$ cat config.mk
export PLATFORM = asap7
export DESIGN_NAME = rotate_buf_wr_ctrl
export DESIGN_NICKNAME = d
export VERILOG_FILES = /design/src/rtl/rotate_buf_pkg.sv /design/src/rtl/rotate_wr_addr_gen.sv /design/src/rtl/rotate_buf_wr_ctrl.sv
export SDC_FILE = /design/constraint.sdc
export NUM_CORES = 1
export LEC_CHECK = 0
export ABC_AREA = 1
export BUFFER_PORTS_ARGS = -buffer_cell BUFx3_ASAP7_75t_R
export CAP_MARGIN = 20
export CELL_PAD_IN_SITES_DETAIL_PLACEMENT = 1
export CELL_PAD_IN_SITES_GLOBAL_PLACEMENT = 1
export CORE_MARGIN = 1
export CORE_UTILIZATION = 49
export CORNER = WC
export CTS_CLUSTER_SIZE = 24
export DETAILED_ROUTE_END_ITERATION = 10
export PLACE_DENSITY = 0.9
export SLEW_MARGIN = 0
export SYNTH_ARGS = -nofsm -noshare
export SYNTH_HDL_FRONTEND = slang
export SYNTH_SLANG_ARGS = --single-unit
$ cat constraint.sdc
# times in ps, capacitances in fF
create_clock -name clk -period 1120 [get_ports clk]
set_input_delay 224 -clock clk [delete_from_list [all_inputs] [get_ports clk]]
set_output_delay 224 -clock clk [all_outputs]
set_load 2 [all_outputs]
$ cat src/rtl/rotate_buf_pkg.sv
// Shared geometry and types for the 4096x16 / 256x256 rotate frame buffer.
package rotate_buf_pkg;

  localparam int unsigned DATA_W    = 16;
  localparam int unsigned TILE_W    = 128;
  localparam int unsigned TILE_H    = 16;
  localparam int unsigned COL_W     = $clog2(TILE_W);
  localparam int unsigned ROW_W     = $clog2(TILE_H);
  localparam int unsigned ADDR_W    = 1 + COL_W + ROW_W;
  localparam int unsigned RD_ADDR_W = 1 + COL_W;

  typedef enum logic {
    ROT_CW  = 1'b0,
    ROT_CCW = 1'b1
  } rot_dir_t;

endpackage

$ cat src/rtl/rotate_wr_addr_gen.sv
// Transposed write-address mapping: one 256-bit read word holds one rotated output line.
module rotate_wr_addr_gen
  import rotate_buf_pkg::*;
(
  input  logic             bank,
  input  logic [ROW_W-1:0] row,
  input  logic [COL_W-1:0] col,
  input  rot_dir_t         dir,
  output logic [ADDR_W-1:0] addr_c
);

  logic [COL_W-1:0] col_a;
  logic [ROW_W-1:0] row_a;

  always_comb begin
    col_a = col;
    row_a = ROW_W'(TILE_H - 1) - row;
    if (dir == ROT_CCW) begin
      col_a = COL_W'(TILE_W - 1) - col;
      row_a = row;
    end
    addr_c = {bank, col_a, row_a};
  end

endmodule

$ cat src/rtl/rotate_buf_wr_ctrl.sv
// Write-side ping-pong tiler for the rotate frame buffer.
// Optional counter-clockwise mapping via `ROTATE_CCW_EN (adds rot_ccw input).
module rotate_buf_wr_ctrl
  import rotate_buf_pkg::*;
(
  input  logic              clk,
  input  logic              rst_n,
  input  logic              pix_sof,
  input  logic              pix_vld,
  input  logic [DATA_W-1:0] pix_data,
`ifdef ROTATE_CCW_EN
  input  logic              rot_ccw,
`endif
  output logic              pix_rdy,
  output logic              buf_wr_en,
  output logic [ADDR_W-1:0] buf_wr_addr,
  output logic [DATA_W-1:0] buf_wr_data,
  output logic              tile_vld,
  output logic              tile_bank,
  input  logic              tile_done,
  input  logic              tile_done_bk,
  output logic [15:0]       tile_cnt
);

  logic             wr_bank, wr_bank_nxt;
  logic [ROW_W-1:0] row, row_nxt, row_eff;
  logic [COL_W-1:0] col, col_nxt, col_eff;
  logic [1:0]       bank_busy, busy_nxt;
  logic             beat, last;
  logic             done_d1, bank_d1;
  rot_dir_t         dir_eff;
  logic [ADDR_W-1:0] addr_c;

  // Counter advance, bank flags and reader handshake; sof restarts the tile in place.
  always_comb begin
    beat        = pix_vld & pix_rdy;
    row_eff     = pix_sof ? '0 : row;
    col_eff     = pix_sof ? '0 : col;
    last        = (row_eff == ROW_W'(TILE_H - 1)) && (col_eff == COL_W'(TILE_W - 1));
    row_nxt     = row;
    col_nxt     = col;
    wr_bank_nxt = wr_bank;
    busy_nxt    = bank_busy;
    if (tile_done) busy_nxt[tile_done_bk] = 1'b0;
    if (beat) begin
      if (last) begin
        row_nxt             = '0;
        col_nxt             = '0;
        wr_bank_nxt         = ~wr_bank;
        busy_nxt[wr_bank]   = 1'b1;
      end else if (col_eff == COL_W'(TILE_W - 1)) begin
        col_nxt = '0;
        row_nxt = row_eff + ROW_W'(1);
      end else begin
        col_nxt = col_eff + COL_W'(1);
        row_nxt = row_eff;
      end
    end
  end

`ifdef ROTATE_CCW_EN
  rot_dir_t tile_dir, tile_dir_nxt;

  // Direction is latched on the first pixel of a tile and held for the rest of it.
  always_comb begin
    dir_eff      = tile_dir;
    tile_dir_nxt = tile_dir;
    if (beat && (row_eff == '0) && (col_eff == '0)) begin
      dir_eff      = rot_ccw ? ROT_CCW : ROT_CW;
      tile_dir_nxt = dir_eff;
    end
  end

  always_ff @(posedge clk or negedge rst_n) begin
    if (!rst_n) tile_dir <= ROT_CW;
    else        tile_dir <= tile_dir_nxt;
  end
`else
  assign dir_eff = ROT_CW;
`endif

  rotate_wr_addr_gen u_addr_gen (
    .bank   (wr_bank),
    .row    (row_eff),
    .col    (col_eff),
    .dir    (dir_eff),
    .addr_c (addr_c)
  );

  always_ff @(posedge clk or negedge rst_n) begin
    if (!rst_n) begin
      wr_bank     <= 1'b0;
      row         <= '0;
      col         <= '0;
      bank_busy   <= 2'b00;
      pix_rdy     <= 1'b0;
      buf_wr_en   <= 1'b0;
      buf_wr_addr <= '0;
      buf_wr_data <= '0;
      done_d1     <= 1'b0;
      bank_d1     <= 1'b0;
      tile_vld    <= 1'b0;
      tile_bank   <= 1'b0;
      tile_cnt    <= 16'd0;
    end else begin
      wr_bank   <= wr_bank_nxt;
      row       <= row_nxt;
      col       <= col_nxt;
      bank_busy <= busy_nxt;
      pix_rdy   <= ~busy_nxt[wr_bank_nxt];
      buf_wr_en <= beat;
      if (beat) begin
        buf_wr_addr <= addr_c;
        buf_wr_data <= pix_data;
      end
      // Tile announcement trails the final write by one cycle.
      done_d1  <= beat & last;
      bank_d1  <= wr_bank;
      tile_vld <= done_d1;
      if (done_d1) begin
        tile_bank <= bank_d1;
        tile_cnt  <= tile_cnt + 16'd1;
      end
    end
  end

endmodule

==> summary.txt, run 1 <==
Synthesis
  – Most common cell in the synthesized netlist: DFFASRHQNx1
  – Yosys warns: 1
  – Top post-synthesis cells by count: 64 x DFFASRHQNx1, 58 x INVx1, 31 x AO21x1, 28 x AND3x1, 18 x NOR2x1
  – Asr flop ratio synth: between 90% and 100%
  – Main area contributors after synthesis: DFFASRHQNx1 52%, AO21x1 5.8%, INVx1 5.5%
  – Area of the mapped netlist: approximately 46 sq um
  – Yosys reg bits: 64
  – Cells after synthesis: 302
  – Mean Syn Cell Area: about 0.15 sq um
  – Synth cell types: 33
  – Largest area contributor in the netlist: DFFASRHQNx1
  – Seq/Total Area, Yosys: about 52%
  – Share of the synthesized area in the top cell type: between 50% and 60%
  – Ys flop type: DFFASRHQNx1

Routing
  – M4 WL: around 70 um
  – DR WL M3: around 430 um
  – Average wire per standard cell: 1.68 um
  – Remaining antenna violation count: 0
  – Iter 0 DRT Violations: 40
  – Total routed wirelength: roughly 850 um
  – Wire length on M2: 289 um
  – Routed vias: roughly 3000
  – Drt via density: slightly below 6
  – Detailed Routing Iterations Pass 1: 4
  – # DRC: 0

STA
  – Max Freq: ~1700 MHz
  – Final Skew: 8.70 ps
  – Final hold viol count: 0
  – Setup TNS: 0 ps
  – Tcrit/Tclk final: 52.5%
  – Worst setup margin: 532 ps
  – RSZ-0062 raised after global routing: false
  – Actual slew at the worst max-slew pin: 211 ps
  – Slew Viols, Final: 0
  – Final min period: between 500 and 600 ps
  – Max_slew headroom: 34.0%
  – Final-report setup violation count: 0

Clock tree
  – Root Driver: BUFx2
  – Resized cells post-CTS: 0
  – # H-tree levels: 3
  – Hold_buf cts: 0
  – Max Root-Sink Buffers: 2
  – Setup bufs post-CTS: 0
  – Cts bufs inserted: 9
  – Clock Sinks: 64
  – CTS tree: built
  – Skew-Pair Late Insertion Delay: roughly 94 ps
  – Reg clk slew, reported paths: 47 ps

Final layout
  – Nets: 455
  – ANT cells: 0
  – Fin cells: 507
  – Ratio of cells with drive above 1 in the final layout: ~32%
  – Layout area overhead: 23.4%

Floorplan
  – CORE AREA: 91.3 sq um
  – # rows: 35
  – Die span in x: about 12 um
  – Die H: about 12 um
  – Die area: 138 sq um
  – Initial Utilization: between 50% and 60%
  – # IOs: 70

Place
  – Post-DP HPWL: between 600 and 700 um
  – Port Buffers: 69
  – DP Cell Count: 492
  – Placer Congestion: between 0.5 and 0.6
  – Setup WS pre-CTS: 507 ps

Worst setup path
  – CP Class: reg -> out
  – Crit path DAT: 364 ps
  – CP Max Fanout: 20
  – CP max stage delay: 106 ps
  – Top Family by Delay on Critical Path: buffers and inverters
  – CP bufs+invs: 2
  – Worst path slowest cell: INVx1
  – Kind of start point of the critical path: register
  – Kind of end point of the critical path: primary output
  – Worst endpoint required time: 896 ps
  – Crit-path cells: INVx1 -> BUFx3

Min path
  – Hold Path Class: reg -> reg

Pwr
  – PD cells: ~1600 mW/mm^2
  – Gate power share: 21.3%
  – VDD IR-drop max: ~0.56 mV
  – Seq pwr share: 45.4%
  – Pleak: 587 nW
  – Clock Power Share: 33.3%
  – Pint: ~63 uW
  – Switch share: 33.2%
  – Psw: 31.4 uW

Global routing
  – Largest net degree at the start of global routing: 40
  – Gr ovfl total: 0
  – Vias in the first global route: 3031
  – GRT Util Overall: 8.10%
  – Global-route wire length before repair: 1420 um

Outcome
  – Outcome: completed

Flow run
  – Max Cap Viol: 0
## placed cells by master (no fill, tap or decap), drive strengths merged, types with 9 or more instances in the layout
master     instances
AND3              28
AO21              31
AOI21              9
BUF               83
DFFASRHQN         64
INV               70
NAND2             13
NOR2              25
TIEHI             64
XOR2              14
## final timing paths
kind	start	endpoint	slack, ps	cells past startpoint
worst max-delay path	pix_rdy	pix_rdy	532	2
worst min-delay path	row[1]	row[1]	85	1
worst max register to register	pix_rdy	col[5]	570	8
worst min register to register	row[1]	row[1]	85	1
max in group asynchronous	rst_n	tile_cnt[9]	782	2
min in group asynchronous	rst_n	tile_cnt[2]	147	1
## worst reg2reg max path, stage delays in order (launching register included)
cell	delay (ps)
DFFASRHQNx1	99
INVx1	106
AND2x4	98
INVx3	81
NOR2x1	37
AND2x2	39
INVx1	16
OR3x1	43
OA21x2	28
## flip-flops by register name, indices dropped and copies added (netlist names)
| register | cells |
|---|---|
| tile_bank | 1 |
| tile_vld | 1 |
| wr_bank | 1 |
| bank_d1 | 1 |
| row | 4 |
| bank_busy | 2 |
| pix_rdy | 1 |
| buf_wr_addr | 12 |
| buf_wr_data | 16 |
| done_d1 | 1 |
| col | 7 |
| buf_wr_en | 1 |
| tile_cnt | 16 |
## power groups by stage
| stage | sequential [mW] | combinational [mW] | clock (mW) |
|---|---|---|---|
| after floorplan | 0.0437 | 0.0140 | 0 |
| after global placement | 0.0439 | 0.0199 | 0 |
| after detailed placement | 0.0441 | 0.0202 | 0 |
| after CTS | 0.0430 | 0.0203 | 0.0321 |
| after global routing | 0.0432 | 0.0213 | 0.0341 |
| final | 0.0430 | 0.0202 | 0.0315 |
## layer usage
metal,track usage [%],vias up,share of wire [%]
M2,16.6,1655,34
M5,3.84,0,6.9
M1,-,1121,-
M6,0,0,0
M4,2.69,59,8.2
M3,16.7,150,51
M7,0,-,0
## metrics by stage
step | power, mW | instance area (sq um) | hold slack (ps) | util [%]
3_5_place_dp | 0.0643 | 56.0 | 85.4 | 61.3
3_3_place_gp | 0.0638 | 56.0 | 83.6 | 61.3
5_1_grt | 0.0986 | 57.4 | 89.2 | 62.8
4_1_cts | 0.0954 | 57.4 | 84.9 | 62.8
6_report | 0.0946 | 57.4 | 85.2 | 62.8
2_1_floorplan | 0.0577 | 49.2 | 79.8 | -
## layout make-up
cell class                 count  area [sq um]
clock buffer                  13          1.18
multi-input combinational    156          17.6
inverter                      68          3.16
timing repair buffer          70          6.11
tap                           70          2.04
clock inverter                 2         0.160
fill                         682          34.0
sequential                    64          24.3
tie                           64          2.80
## cell families (layout without fill, tap and decap cells)
kind of cell    Yosys count  after routing  synth area share, %
xor+xnor                 16             16                 5.55
buf+inv                  81            153                 9.76
compound gates           58             58                 12.7
simple gates             82             82                 19.7
other cells               1             64               0.0941
flops                    64             64                 52.2
(Power assumes the default switching activity.)
==> run 2: changes to the inputs <==
- ABC_AREA: 1 -> 0
- CORE_UTILIZATION: 49 -> 44
- PLACE_DENSITY: 0.9 -> 0.84
- clock period: 1120 -> 570 ps (I/O delays scaled with it)
==> summary.txt, run 2 <==
Outcome
  – Outcome: completed

Clock tree
  – Clock Sinks: 64
  – Skew-Pair Late Insertion Delay: 93 ps
  – Hold_buf cts: 0
  – Resized cells post-CTS: 0
  – Setup bufs post-CTS: 0
  – CTS tree: built
  – Cts bufs inserted: 9
  – Max Root-Sink Buffers: 2
  – # H-tree levels: 3
  – Root Driver: BUFx2
  – Reg clk slew, reported paths: 46 ps

STA
  – Final min period: 503 ps
  – Tcrit/Tclk final: 88.3%
  – Setup TNS: 0 ps
  – Max Freq: 1990 MHz
  – Max_slew headroom: 27.6%
  – Hold Worst Slack: 48.9 ps
  – Final hold viol count: 0
  – Final Skew: 9.03 ps
  – RSZ-0062 raised after global routing: false
  – Final-report setup violation count: 0
  – Actual slew at the worst max-slew pin: 232 ps
  – Slew Viols, Final: 0

Routing
  – Detailed Routing Iterations Pass 1: 2
  – Routed vias: 3006
  – Remaining antenna violation count: 0
  – # DRC: 0
  – Drt via density: 6.00
  – Total routed wirelength: 844 um
  – Iter 0 DRT Violations: 56
  – Average wire per standard cell: 1.68 um

Floorplan
  – # IOs: 70
  – Die H: 11.9 um
  – Die span in x: 11.9 um
  – Die area: 143 sq um
  – Initial Utilization: 45.2%
  – CORE AREA: roughly 96 sq um
  – # rows: 36

Worst setup path
  – Worst r2r src: col[0]
  – CP Class: reg -> reg
  – Kind of start point of the critical path: register
  – Kind of end point of the critical path: register
  – CP Max Fanout: 7
  – Crit path DAT: 567 ps
  – FF-to-FF End: pix_rdy
  – Worst endpoint required time: 633 ps
  – Reg-to-reg slack, setup: 67 ps
  – FF-to-FF path depth: 6

Synthesis
  – Largest area contributor in the netlist: DFFASRHQNx1
  – Yosys reg bits: 64
  – Cells after synthesis: 290
  – Seq/Total Area, Yosys: 55.8%
  – Share of the synthesized area in the top cell type: 55.8%
  – Ys flop type: DFFASRHQNx1
  – Area of the mapped netlist: about 43 sq um
  – Asr flop ratio synth: 100%
  – Most common cell in the synthesized netlist: DFFASRHQNx1
  – Yosys warns: 1
  – Main area contributors after synthesis: DFFASRHQNx1 56%, INVx1 6.2%, AO21x1 5.8%
  – Synth cell types: 30
  – Mean Syn Cell Area: 0.150 sq um
  – Top post-synthesis cells by count: 64 x DFFASRHQNx1, 62 x INVx1, 29 x AO21x1, 20 x AND3x1, 20 x OR3x1

Flow run
  – Max Cap Viol: 0

Final layout
  – Top Registers: buf_wr_data: 16 flops, tile_cnt: 16 flops, buf_wr_addr: 12 flops
  – Layout area overhead: 26.4%
  – Most frequent cells in the layout: 70 x BUFx3, 64 x DFFASRHQNx1, 64 x TIEHIx1
  – ANT cells: 0
  – Fillers: 687
  – Fin cells: 501
  – Nets: approximately 450
  – Commonest non-fill, non-tap cell in the layout: BUFx3
  – Finished layout cell area: 54.9 sq um
  – Ratio of cells with drive above 1 in the final layout: between 20 and 30%

Global routing
  – Vias in the first global route: 2926
  – Global-route wire length before repair: roughly 1400 um
  – GRT Util Overall: 7.50%
  – Largest net degree at the start of global routing: 51
  – Gr ovfl total: 0

Min path
  – Hold Path Class: in -> async

Pwr
  – Power Total: 190 uW
  – Pleak: 589 nW
  – VDD IR-drop max: 1.09 mV
  – PD cells: 3460 mW/mm^2

Place
  – Placer Congestion: 0.512
  – DP Cell Count: between 400 and 500
  – Post-DP Area: 53.5 sq um
  – Port Buffers: 69
  – Post-DP HPWL: 638 um
## run 2: cell types whose count changed after synthesis, moves of 8 or more
| cell | delta |
|---|---|
| INVx2 | -8 |
| AND3x1 | -8 |
| OAI21x1 | +12 |
| OR3x1 | +17 |
| AOI21x1 | -9 |
| NOR2x1 | -13 |
| XOR2x2 | -12 |
## run 2: power breakdown
| group | internal, mW | leakage, nW | switching, mW |
|---|---|---|---|
| sequential | 0.0810 | 138 | 0.00713 |
| clock | 0.0298 | 22.4 | 0.0348 |
| combinational | 0.0173 | 428 | 0.0192 |
| total | 0.128 | 589 | 0.0612 |
## run 2: cell families after synthesis
kind of cell | Yosys count | share of synthesized area, %
compound gates | 61 | 14.3
xor+xnor | 12 | 4.50
buf+inv | 77 | 9.46
flops | 64 | 55.8
other cells | 1 | 0.101
simple gates | 75 | 15.9
## run 2: worst max path at each step
stage               startpoint      endpoint  slack [ps]  cells after the start
floorplan              pix_sof       pix_rdy          83                      8
global placement       done_d1  tile_cnt[15]          86                      5
detailed placement     done_d1  tile_cnt[15]          77                      5
CTS                    done_d1  tile_cnt[15]          73                      5
global route            col[1]       pix_rdy          60                      6
finish                  col[0]       pix_rdy          67                      6
## run 2: through the flow
step	util (%)	setup slack, ps
2_1_floorplan	-	83.4
3_3_place_gp	55.7	86.2
3_5_place_dp	55.7	77.1
4_1_cts	57.2	72.7
5_1_grt	57.2	60.2
6_report	57.2	66.7
## run 2: cell type report
type | count | area [sq um] | area share (%)
timing repair buffer | 75 | 6.49 | 11.8
tie | 64 | 2.80 | 5.10
tap | 72 | 2.10 | 3.82
inverter | 63 | 2.81 | 5.12
sequential | 64 | 24.3 | 44.2
multi-input combinational | 148 | 15.0 | 27.4
clock inverter | 2 | 0.146 | 0.265
clock buffer | 13 | 1.28 | 2.34
## run 2: metal layers
layer	global-route usage (%)	wire [um]	vias to the layer above
M7	0	0	-
M6	0	0	0
M5	3.22	47	0
M4	2.62	85	50
M3	14.9	403	163
M2	16.3	308	1665
M1	-	-	1128
## run 2: worst max-delay path, stage by stage, from the launching register on
cell and delay (ps):
DFFASRHQNx1 128, OR4x1 102, OR2x6 59, OR4x2 84, INVx5 19, XNOR2x1 35, OA211x2 46
